==> config.mk <==
export PLATFORM = asap7
export DESIGN_NAME = brick_hit_scorer
export DESIGN_NICKNAME = d
export VERILOG_FILES = /design/src/rtl/brick_hit_scorer.sv
export SDC_FILE = /design/constraint.sdc
export NUM_CORES = 1
export LEC_CHECK = 0
export BUFFER_PORTS_ARGS = -buffer_cell BUFx2_ASAP7_75t_R
export CORE_ASPECT_RATIO = 0.5
export CORE_UTILIZATION = 40
export CORNER = WC
export DETAILED_ROUTE_END_ITERATION = 10
export HOLD_SLACK_MARGIN = 6.0
export MAX_ROUTING_LAYER = M5
export REMOVE_ABC_BUFFERS = 1
export SKIP_LAST_GASP = 1
export SYNTH_ARGS = -nofsm -noshare
export SYNTH_HDL_FRONTEND = slang
export SYNTH_SLANG_ARGS = --single-unit
==> constraint.sdc <==
# times in ps, capacitances in fF
create_clock -name clock -period 1030 [get_ports clock]
set_input_delay 51.5 -clock clock [delete_from_list [all_inputs] [get_ports clock]]
set_output_delay 51.5 -clock clock [all_outputs]
set_load 1 [all_outputs]
==> src/rtl/brick_hit_scorer.sv <==
// Brick-state and scoring stage: clears the brick the ball enters and tracks score, lives, win and game over.
// Optional COMBO_BONUS_EN macro scales points by a consecutive-hit combo counter.
module brick_hit_scorer #(
   parameter int POINTS_PER_BRICK = 1,
   parameter int LIVES            = 3,
   parameter int SCORE_MAX        = 999
) (
   input  logic        clock,
   input  logic        reset,
   input  logic        step,
   input  logic        miss,
   input  logic        plate_hit,
   input  logic [3:0]  Ball_rowIndex,
   input  logic [3:0]  Ball_colIndex,
   input  logic [3:0]  Ball_direction,
   output logic [55:0] bricks,
   output logic [9:0]  score,
   output logic [1:0]  lives,
   output logic        hit,
   output logic        busy,
   output logic        IsGameOver,
   output logic        IsWin
);

   typedef enum logic [1:0] {IDLE, CHECK, UPDATE, DONE} state_t;

   state_t      state;
   logic [3:0]  row_q, col_q, dir_q;
   logic [5:0]  tgt_idx;
   logic        tgt_ok;
   logic        miss_pend;
   logic [4:0]  tr, tc;
   logic [31:0] pts, sum;
   logic [9:0]  score_nx;
   logic [55:0] bricks_nx;
   logic        brick_there;

`ifdef COMBO_BONUS_EN
   logic [2:0]  combo;
   assign pts = POINTS_PER_BRICK * (32'(combo) + 32'd1);
`else
   logic        unused_plate_hit;
   assign unused_plate_hit = plate_hit;
   assign pts = POINTS_PER_BRICK;
`endif

   // Direction bits are {up, down, left, right}; an underflow wraps to 5'h1f and falls out of range.
   assign tr = {1'b0, row_q} + {4'b0, dir_q[2]} - {4'b0, dir_q[3]};
   assign tc = {1'b0, col_q} + {4'b0, dir_q[0]} - {4'b0, dir_q[1]};

   assign brick_there = tgt_ok & bricks[tgt_idx];
   assign bricks_nx   = bricks & ~(56'd1 << tgt_idx);
   assign sum         = 32'(score) + pts;
   assign score_nx    = (sum > SCORE_MAX) ? 10'(SCORE_MAX) : sum[9:0];

   always_ff @(posedge clock) begin
      if (!reset) begin
         state      <= IDLE;
         bricks     <= '1;
         score      <= '0;
         lives      <= 2'(LIVES);
         hit        <= 1'b0;
         busy       <= 1'b0;
         IsGameOver <= 1'b0;
         IsWin      <= 1'b0;
         miss_pend  <= 1'b0;
         row_q      <= '0;
         col_q      <= '0;
         dir_q      <= '0;
         tgt_idx    <= '0;
         tgt_ok     <= 1'b0;
`ifdef COMBO_BONUS_EN
         combo      <= '0;
`endif
      end else begin
         hit <= 1'b0;
         case (state)
            IDLE: begin
               if (miss || miss_pend) begin
                  miss_pend <= 1'b0;
                  lives     <= lives - 2'd1;
`ifdef COMBO_BONUS_EN
                  combo     <= '0;
`endif
                  if (lives == 2'd1) begin
                     IsGameOver <= 1'b1;
                     state      <= DONE;
                  end
               end else if (step) begin
                  row_q <= Ball_rowIndex;
                  col_q <= Ball_colIndex;
                  dir_q <= Ball_direction;
                  busy  <= 1'b1;
                  state <= CHECK;
               end
            end
            CHECK: begin
               if (miss) miss_pend <= 1'b1;
               tgt_idx <= {tr[2:0], tc[2:0]};
               tgt_ok  <= (tr <= 5'd6) && (tc <= 5'd7);
               state   <= UPDATE;
            end
            UPDATE: begin
               if (miss) miss_pend <= 1'b1;
               busy  <= 1'b0;
               state <= IDLE;
               if (brick_there) begin
                  bricks <= bricks_nx;
                  score  <= score_nx;
                  hit    <= 1'b1;
`ifdef COMBO_BONUS_EN
                  if (combo != 3'd7) combo <= combo + 3'd1;
`endif
                  if (bricks_nx == '0) begin
                     IsWin <= 1'b1;
                     state <= DONE;
                  end
               end
            end
            default: ;
         endcase
`ifdef COMBO_BONUS_EN
         // A plate bounce breaks the combo even if a hit lands in the same cycle.
         if (plate_hit && state != DONE) combo <= '0;
`endif
      end
   end

endmodule
==> metrics, run 1 <==
mapped cell area=a little over 80 sq um; H-tree depth reported by CTS=3; clock root buffer=BUFx4_ASAP7_75t_R; Worst R2R Setup Slack=around 270 ps; Worst setup SP type=flip-flop; via count of the first global-routing pass=5662; average wire per cell in the routed design=approximately 2.4 microns; number of buffers inserted by post-CTS setup repair=0; setup total negative slack=0 ps; status=complete, no violations; area leader, netlist=DFFHQNx1_ASAP7_75t_R; fraction of layout instances using a drive strength above 1=between 30% and 40%; clock slew at reported path FFs=48 ps; switching power share of the total=28.6%; Final #Nets=732; Post-Synthesis Mean Instance Area=roughly 0.12 sq um; flop and latch count out of synthesis=94; GRT Total Usage=11.1%; Diodes inserted=0; combinational cell fraction of total power=~21%; most numerous cell in the Yosys netlist=DFFHQNx1_ASAP7_75t_R; number of DRC markers after the initial detailed-route iteration=~150; growth of design area from synthesis to finish=7.74%; number of fill cells in the layout=around 1100; Hold WC Path Type=in -> reg; Cell Chain, Critical Path=BUFx2 > NAND2x1 > OA211x2 > AO21x1 > OA31x2 > AOI22x1 > NAND2x1 > AND4x1 > OA211x2; CP delay by family, top=simple AND/OR/NAND/NOR gates; GRT Residual Overflow=0; classification of the worst setup path=reg -> reg; total clock buffers created by CTS=9; list of most frequent post-synthesis cells=94 x DFFHQNx1_ASAP7_75t_R, 92 x INVx1_ASAP7_75t_R, 76 x AO21x1_ASAP7_75t_R, 60 x BUFx2_ASAP7_75t_R, 47 x AND4x1_ASAP7_75t_R; Core Rows=37; worst endpoint required time=roughly 1100 ps; io pins=89; prevailing post-synth register cell=DFFHQNx1_ASAP7_75t_R; Setup violations, final=0; top post-synthesis cells by area=DFFHQNx1_ASAP7_75t_R 34%, AO21x1_ASAP7_75t_R 8.2%, AOI22x1_ASAP7_75t_R 5.9%, AND4x1_ASAP7_75t_R 5.9%, BUFx2_ASAP7_75t_R 5.4%; Leakage Power=1110 nW; arrival time at the worst endpoint=840 ps; ys async rst share=0%; number of failing hold endpoints at the final stage=0; clock power share=around a third; area of the die=268 sq um; cell internal pwr=about 140 uW; sequential group share of total power=between 40% and 50%; area of all placed cells without fillers=a little under 90 sq um; highest cell delay on the worst timing path=between 150 and 200 ps; via count normalized by instance count=around 8; Critical Path Fanout Max=27; sum of net half-perimeters after detailed placement=~1400 microns; top-area cell type share of the netlist area=33.7%; height of the die=between 10 and 15 microns; total wirelength of the detailed-routed design=1880 microns; Final Critical Period=763 ps; Max IR drop VDD=889 uV; Synthesis Warnings=1; worst slew margin relative to its limit=roughly 11%; total of hold buffers inserted after clock tree synthesis=12; pin count of the biggest net entering global routing=57; NetSw=~58 uW; actual slew at the worst max-slew pin=roughly 280 ps; standard cell core area=just over 200 sq um; Final ANT Viol Nets=0; worst setup slack before clock tree synthesis=285 ps; via count=roughly 6200; clock latency at the later pin of the worst-skew pair=roughly 100 ps; routability-driven placement congestion ratio=between 0.6 and 0.7; number of cells produced by synthesis=slightly below 700; Placement Cell Area=84.2 sq um; share of the clock period used by the worst path after layout=between 70% and 80%; die extent in x=22.2 microns; clock tree from TritonCTS=done; setup repair after global routing missed its margin=no; maximum capacitance violations=0; power per unit of standard cell area=between 2000 and 2500 nW/um^2; total iterations of the first detailed-routing run=4; worst clock skew on the final layout=9.05 ps; total number of clock tree sinks=between 90 and 100; first-pass GRT wire length=roughly 2900 microns; initial core utilization=between 40% and 50%; distinct cell type count after synthesis=37; Finished Core Util=roughly 44%; number of buffers on the longest clock path=2; share of the yosys chip area belonging to registers=33.7%; worst-case setup margin in the final layout=around 270 ps; worst path buffer plus inverter count=1; number of port buffers=between 80 and 90; Max Fclk=1.31 GHz; critical-path cell with the highest stage delay=DFFHQNx2_ASAP7_75t_R; number of cells upsized or downsized after cts=0; DRC=0; sort of element at the end of the critical path=flip-flop; count of pins over their slew limit=0
## worst reg2reg max path, stage delays in order, from the launching register on
cell and delay [ps]:
DFFHQNx2_ASAP7_75t_R 178, BUFx2_ASAP7_75t_R 102, NAND2x1_ASAP7_75t_R 36, OA211x2_ASAP7_75t_R 44
AO21x1_ASAP7_75t_R 28, OA31x2_ASAP7_75t_R 42, AOI22x1_ASAP7_75t_R 29, NAND2x1_ASAP7_75t_R 135
AND4x1_ASAP7_75t_R 104, OA211x2_ASAP7_75t_R 46
## per-layer routing
layer  share of wire, %  global-route usage [%]  wire length [microns]  up-vias
M1                    -                       -                      -     2426
M4                  7.6                    2.44                    142       74
M5                  2.9                    2.13                     55        0
M6                    0                       -                      0        0
M2                   44                    21.5                    829     3359
M3                   45                    15.8                    847      366
M7                    0                       -                      0        -
## metrics by stage
stage / hold WS [ps] / std cells / total power, mW
2_1_floorplan: 42.4 / 597 / 0.129
3_3_place_gp: 80.6 / 764 / 0.138
3_5_place_dp: 82.3 / 764 / 0.138
4_1_cts: 7.79 / 792 / 0.203
5_1_grt: 8.21 / 792 / 0.209
6_report: 12.7 / 792 / 0.203
## registers in the layout (all words and copies together) (netlist names)
name        count
hit             1
state           2
tgt_idx         6
score          10
col_q           4
row_q           4
IsGameOver      1
tgt_ok          1
miss_pend       1
dir_q           4
IsWin           1
lives           2
busy            1
bricks         56
## power groups by stage
stage	clock network (mW)	logic, mW	registers [mW]
final	0.0676	0.0420	0.0932
after global routing	0.0713	0.0440	0.0935
after CTS	0.0685	0.0417	0.0932
after detailed placement	0	0.0411	0.0969
after global placement	0	0.0410	0.0969
after floorplan	0	0.0313	0.0974
## area by class of cell
type | instances | area [sq um] | share of cell area (%)
multi-input combinational | 409 | 43.6 | 49.8
timing repair buffer | 105 | 7.76 | 8.85
clock inverter | 2 | 0.175 | 0.200
sequential | 94 | 27.4 | 31.3
inverter | 94 | 4.16 | 4.74
tap | 74 | 2.16 | 2.46
clock buffer | 14 | 2.38 | 2.71
## logic make-up after synthesis
logic type               count (synthesis)  share of synthesized area [%]
flip-flops                              94                           33.7
AND/OR/NAND/NOR                        190                           22.0
XOR/XNOR                                13                           2.56
buffers and inverters                  171                           12.7
adder cells (fa/ha/maj)                  2                          0.502
AO/OA/AOI/OAI                          204                           28.5
## cell usage in the layout, fill, tap and decap left out, types with 8 or more instances in the layout
cell / n
OA211x2_ASAP7_75t_R: 37
AND2x2_ASAP7_75t_R: 29
AND4x1_ASAP7_75t_R: 47
BUFx4_ASAP7_75t_R: 9
OAI21x1_ASAP7_75t_R: 28
BUFx2_ASAP7_75t_R: 104
NAND2x1_ASAP7_75t_R: 35
AOI22x1_ASAP7_75t_R: 33
NOR2x1_ASAP7_75t_R: 9
DFFHQNx1_ASAP7_75t_R: 93
INVx1_ASAP7_75t_R: 92
OR3x1_ASAP7_75t_R: 9
AND3x1_ASAP7_75t_R: 36
AO21x1_ASAP7_75t_R: 76
XNOR2x2_ASAP7_75t_R: 8
OA21x2_ASAP7_75t_R: 8
OR4x1_ASAP7_75t_R: 10
AO32x1_ASAP7_75t_R: 9
## worst paths after layout
check | startpoint | endpoint | cells past startpoint
hold reg to reg | bricks[29]$_SDFFE_PN1P_ | bricks[29]$_SDFFE_PN1P_ | 1
setup reg to reg | tgt_idx[1]$_SDFFE_PN0P_ | state[0]$_SDFFE_PN0P_ | 9
setup / recovery | tgt_idx[1]$_SDFFE_PN0P_ | state[0]$_SDFFE_PN0P_ | 9
hold / removal | miss | miss_pend$_SDFFE_PN0P_ | 4
Power figures use the tool's default switching activity.
==> inputs of run 2 (changes only) <==
==> constraint.sdc (replaced) <==
# times in ps, capacitances in fF
create_clock -name clock -period 780 [get_ports clock]
set_input_delay 39 -clock clock [delete_from_list [all_inputs] [get_ports clock]]
set_output_delay 39 -clock clock [all_outputs]
set_load 1 [all_outputs]
==> metrics, run 2 (synthesis gave the netlist of run 1 again) <==
status=complete, no violations; clock tree from TritonCTS=done; number of DRC markers after the initial detailed-route iteration=slightly above 200; worst endpoint required time=approximately 860 ps; via count=around 6300; Reg with most FFs=bricks; arrival time at the worst endpoint=approximately 800 ps; height of the die=~12 microns; Cell Chain, Critical Path=BUFx3 > AND2x2 > AO222x2 > OA211x2 > NOR3x1 > NAND2x1 > AND4x1 > OA211x2; total iterations of the first detailed-routing run=4; Finished Core Util=44.1%; area of all placed cells without fillers=between 80 and 90 sq um; classification of the worst setup path=reg -> reg; commonest cells after routing, fill and taps aside=120 x BUFx2_ASAP7_75t_R, 93 x DFFHQNx1_ASAP7_75t_R, 92 x INVx1_ASAP7_75t_R; GRT Residual Overflow=0; actual slew at the worst max-slew pin=282 ps; Final Critical Period=around 720 ps; total clock buffers created by CTS=9; termination of the worst setup path=state[0]$_SDFFE_PN0P_; number of buffers on the longest clock path=2; die extent in x=22.2 microns; H-tree depth reported by CTS=3; Setup crit start=tgt_idx[1]$_SDFFE_PN0P_; CP delay by family, top=simple AND/OR/NAND/NOR gates; Critical Path Fanout Max=25; share of the clock period used by the worst path after layout=between 90% and 100%; average wire per cell in the routed design=2.37 microns; io pins=89; Setup violations, final=0; clock latency at the later pin of the worst-skew pair=approximately 100 ps; max FFs per register=56; initial core utilization=between 40% and 50%; total stage count of the critical path=8; Worst R2R Setup Slack=around 60 ps; DRC=0; fraction of layout instances using a drive strength above 1=32.3%; startpoint of the lowest-slack register-to-register path=tgt_idx[1]$_SDFFE_PN0P_; multi-input gate area in the final layout=roughly 44 sq um; Placement Cell Area=between 80 and 90 sq um; clock root buffer=BUFx4_ASAP7_75t_R; highest cell delay on the worst timing path=approximately 150 ps; power per unit of standard cell area=around 3000 nW/um^2; Hold WC Path Type=in -> reg; Worst setup SP type=flip-flop; worst-case setup margin in the final layout=approximately 59 ps; maximum capacitance violations=0; critical-path cell with the highest stage delay=DFFHQNx2_ASAP7_75t_R; count of pins over their slew limit=0; GRT Total Usage=around 11%; Leakage Power=1130 nW; number of failing hold endpoints at the final stage=0; number of buffers inserted by post-CTS setup repair=0; worst clock skew on the final layout=around 9 ps; worst slew margin relative to its limit=a little under an eighth; standard cell core area=just over 200 sq um; worst path buffer plus inverter count=1; Diodes inserted=0; setup total negative slack=0 ps; total wirelength of the detailed-routed design=roughly 1900 microns; clock slew at reported path FFs=47 ps; via count of the first global-routing pass=between 5000 and 6000; number of cells upsized or downsized after cts=0; Max Fclk=roughly 1.4 GHz; largest registers=bricks x56, score x10, tgt_idx x6; Core Rows=37; worst setup slack before clock tree synthesis=77.6 ps; cell repeated most along the worst path=OA211x2_ASAP7_75t_R; area used by sequential logic in the layout=27.4 sq um; area of the die=between 200 and 300 sq um; endpoint of the most critical register-to-register path=state[0]$_SDFFE_PN0P_; first-pass GRT wire length=about 3000 microns; most common cell after layout, fill and taps aside=BUFx2_ASAP7_75t_R; hold slack final=~19 ps; pin count of the biggest net entering global routing=57; sort of element at the end of the critical path=flip-flop; Final #Nets=750; growth of design area from synthesis to finish=9.18%; routability-driven placement congestion ratio=between 0.6 and 0.7; number of fill cells in the layout=roughly 1100; via count normalized by instance count=between 7 and 8; Final ANT Viol Nets=0; number of port buffers=87; setup repair after global routing missed its margin=no; total number of clock tree sinks=94; cells on worst reg2reg path=8; Max IR drop VDD=roughly 940 uV; sum of net half-perimeters after detailed placement=between 1000 and 1500 microns
==> run 2: worst min path at each step <==
stage,endpoint,slack [ps],cells past startpoint,start
global route,busy$_SDFFE_PN0P_,12,4,step
global placement,bricks[29]$_SDFFE_PN1P_,81,1,bricks[29]$_SDFFE_PN1P_
finish,busy$_SDFFE_PN0P_,19,4,step
floorplan,bricks[10]$_SDFFE_PN1P_,30,1,reset
CTS,busy$_SDFFE_PN0P_,13,4,step
detailed placement,bricks[29]$_SDFFE_PN1P_,82,1,bricks[29]$_SDFFE_PN1P_
==> run 2: metal layers <==
metal	vias to the layer above	GRT usage (%)	wire [microns]
M3	350	16.1	877
M1	2462	-	-
M7	-	-	0
M6	0	-	0
M4	77	2.87	160
M5	0	2.39	61
M2	3386	21.3	818
==> run 2: power breakdown <==
| group | internal [mW] | total [mW] | leakage [nW] | switching (mW) |
|---|---|---|---|---|
| Sequential | 0.117 | 0.122 | 289 | 0.00556 |
| Clock | 0.0445 | 0.0862 | 46.4 | 0.0416 |
| Combinational | 0.0247 | 0.0572 | 795 | 0.0317 |
| Total | 0.186 | 0.266 | 1130 | 0.0789 |
==> run 2: area by class of cell <==
| class | instances | area share (%) |
|---|---|---|
| repair buffers | 123 | 10.2 |
| clock inverters | 3 | 0.361 |
| flip-flops and latches | 94 | 30.9 |
| multi-input cells | 409 | 49.1 |
| well taps | 74 | 2.43 |
| inverters | 94 | 4.68 |
| clock buffers | 13 | 2.38 |
==> run 2: worst register-to-register path: stages, from the launching register on <==
cell	delay, ps
DFFHQNx2_ASAP7_75t_R	150
BUFx3_ASAP7_75t_R	90
AND2x2_ASAP7_75t_R	58
AO222x2_ASAP7_75t_R	43
OA211x2_ASAP7_75t_R	42
NOR3x1_ASAP7_75t_R	31
NAND2x1_ASAP7_75t_R	136
AND4x1_ASAP7_75t_R	104
OA211x2_ASAP7_75t_R	46
==> run 2: repair_timing <==
item | in CTS | in global routing
hold endpoints to repair | 13 | 0
endpoints found under the setup margin | 0 | 0
hold buffers | 25 | 0
==> run 2: through the flow <==
stage                     instances  total power, mW
after CTS                       810            0.267
after floorplan                 597            0.170
after global routing            810            0.273
final                           810            0.266
after detailed placement        769            0.183
after global placement          769            0.182
==> inputs of run 3 (changes only) <==
--- a/config.mk
+++ b/config.mk
@@ -7,11 +7,12 @@
 export LEC_CHECK = 0
 export BUFFER_PORTS_ARGS = -buffer_cell BUFx2_ASAP7_75t_R
 export CORE_ASPECT_RATIO = 0.5
-export CORE_UTILIZATION = 40
+export CORE_UTILIZATION = 58
 export CORNER = WC
 export DETAILED_ROUTE_END_ITERATION = 10
 export HOLD_SLACK_MARGIN = 6.0
 export MAX_ROUTING_LAYER = M5
+export PLACE_DENSITY = 0.82
 export REMOVE_ABC_BUFFERS = 1
 export SKIP_LAST_GASP = 1
 export SYNTH_ARGS = -nofsm -noshare
==> metrics, run 3 (synthesis gave the netlist of run 1 again) <==
status=complete, no violations; io pins=between 80 and 90; Reg with most FFs=bricks; worst slew margin relative to its limit=~19%; area of the die=about 190 sq um; area of all placed cells without fillers=just under 90 sq um; number of buffers on the longest clock path=2; first-pass GRT wire length=2790 microns; worst clock skew on the final layout=6.73 ps; Core Rows=30; GRT Total Usage=~14%; clock tree from TritonCTS=done; number of port buffers=87; clock latency at the later pin of the worst-skew pair=between 90 and 100 ps; H-tree depth reported by CTS=3; Placement Cell Area=approximately 84 sq um; fraction of layout instances using a drive strength above 1=between 30 and 40%; DRC=0; routability-driven placement congestion ratio=around 0.67; Final #Nets=about 740; worst endpoint required time=848 ps; arrival time at the worst endpoint=789 ps; GRT Residual Overflow=0; average wire per cell in the routed design=roughly 2.2 microns; Final ANT Viol Nets=0; number of cells upsized or downsized after cts=0; Diodes inserted=0; maximum capacitance violations=0; most common cell after layout, fill and taps aside=BUFx2_ASAP7_75t_R; Final Critical Period=a little over 700 ps; clock root buffer=BUFx4_ASAP7_75t_R; Max Fclk=roughly 1.4 GHz; initial core utilization=60.2%; total clock buffers created by CTS=9; classification of the worst setup path=reg -> reg; actual slew at the worst max-slew pin=between 200 and 300 ps; setup repair after global routing missed its margin=no; Finished Core Util=roughly two thirds; number of buffers inserted by post-CTS setup repair=0; height of the die=~10 microns; Hold WC Path Type=in -> reg; Critical Path Fanout Max=15; total number of clock tree sinks=94; multi-input gate area in the final layout=~44 sq um; number of failing hold endpoints at the final stage=0; clock slew at reported path FFs=around 43 ps; highest cell delay on the worst timing path=162 ps; commonest cells after routing, fill and taps aside=109 x BUFx2_ASAP7_75t_R, 93 x DFFHQNx1_ASAP7_75t_R, 92 x INVx1_ASAP7_75t_R; Setup violations, final=0; largest registers=bricks x56, score x10, tgt_idx x6; critical-path cell with the highest stage delay=DFFHQNx1_ASAP7_75t_R; via count normalized by instance count=between 8 and 9; max FFs per register=56; via count=6359; Max IR drop VDD=1100 uV; die extent in x=18.7 microns; sort of element at the end of the critical path=flip-flop; growth of design area from synthesis to finish=7.69%; via count of the first global-routing pass=5676; count of pins over their slew limit=0; number of fill cells in the layout=between 600 and 700; share of the clock period used by the worst path after layout=92.5%; number of DRC markers after the initial detailed-route iteration=between 200 and 250; Cell Chain, Critical Path=INVx2 > OA211x2 > OR5x1 > OA211x2 > AOI22x1 > AOI21x1 > AND3x1 > AOI22x1; pin count of the biggest net entering global routing=70; area used by sequential logic in the layout=roughly 27 sq um; total of hold buffers inserted after clock tree synthesis=13; Leakage Power=1120 nW; sum of net half-perimeters after detailed placement=around 1300 microns; power per unit of standard cell area=2980 nW/um^2; total wirelength of the detailed-routed design=1750 microns; setup total negative slack=0 ps; total iterations of the first detailed-routing run=4; standard cell core area=around 140 sq um; Worst setup SP type=flip-flop
-- run 3: worst max-delay path, delay by kind of cell (launching register included) --
family,cells,cell delay [ps]
AOI/OAI and AO/OA,5,276
and+or+nand+nor,2,165
DFF,1,162
buffers and inverters,1,85
-- run 3: worst paths after layout --
kind,startpoint,to,cells after the start,slack [ps]
max,tgt_idx[0]$_SDFFE_PN0P_,bricks[49]$_SDFFE_PN1P_,8,59
min,Ball_colIndex[0],col_q[0]$_SDFFE_PN0P_,3,12
max reg2reg,tgt_idx[0]$_SDFFE_PN0P_,bricks[49]$_SDFFE_PN1P_,8,59
min reg2reg,bricks[13]$_SDFFE_PN1P_,bricks[13]$_SDFFE_PN1P_,1,81
-- run 3: final cells by class --
type	count	share of cell area [%]
multi-input cells	409	49.8
flip-flops and latches	94	31.3
repair buffers	112	9.57
inverters	94	4.74
clock buffers	16	2.61
well taps	60	2.00
-- run 3: per-stage QoR --
step / hold slack [ps] / setup WS, ps / power [mW] / std cells
after floorplan: 29.9 / 20.7 / 0.170 / 597
after global placement: 81.4 / 74.7 / 0.183 / 756
after detailed placement: 81.8 / 82.1 / 0.183 / 756
after CTS: 11.0 / 72.4 / 0.260 / 785
after global routing: 7.29 / 40.4 / 0.267 / 785
final: 11.6 / 58.7 / 0.261 / 785
-- run 3: power breakdown --
| part | leakage (nW) | total (mW) | internal [mW] | switching, mW |
|---|---|---|---|---|
| clock | 42.2 | 0.0810 | 0.0437 | 0.0373 |
| combinational | 789 | 0.0577 | 0.0253 | 0.0316 |
| sequential | 289 | 0.122 | 0.117 | 0.00557 |
| total | 1120 | 0.261 | 0.186 | 0.0744 |
-- run 3: per-layer routing --
metal	track usage, %	part of all wire, %	vias up	wire length (microns)
M7	-	0	-	0
M6	-	0	0	0
M5	2.34	2.7	0	47
M4	3.79	14	82	244
M3	20.7	47	509	823
M2	26.6	36	3328	636
M1	-	-	2440	-
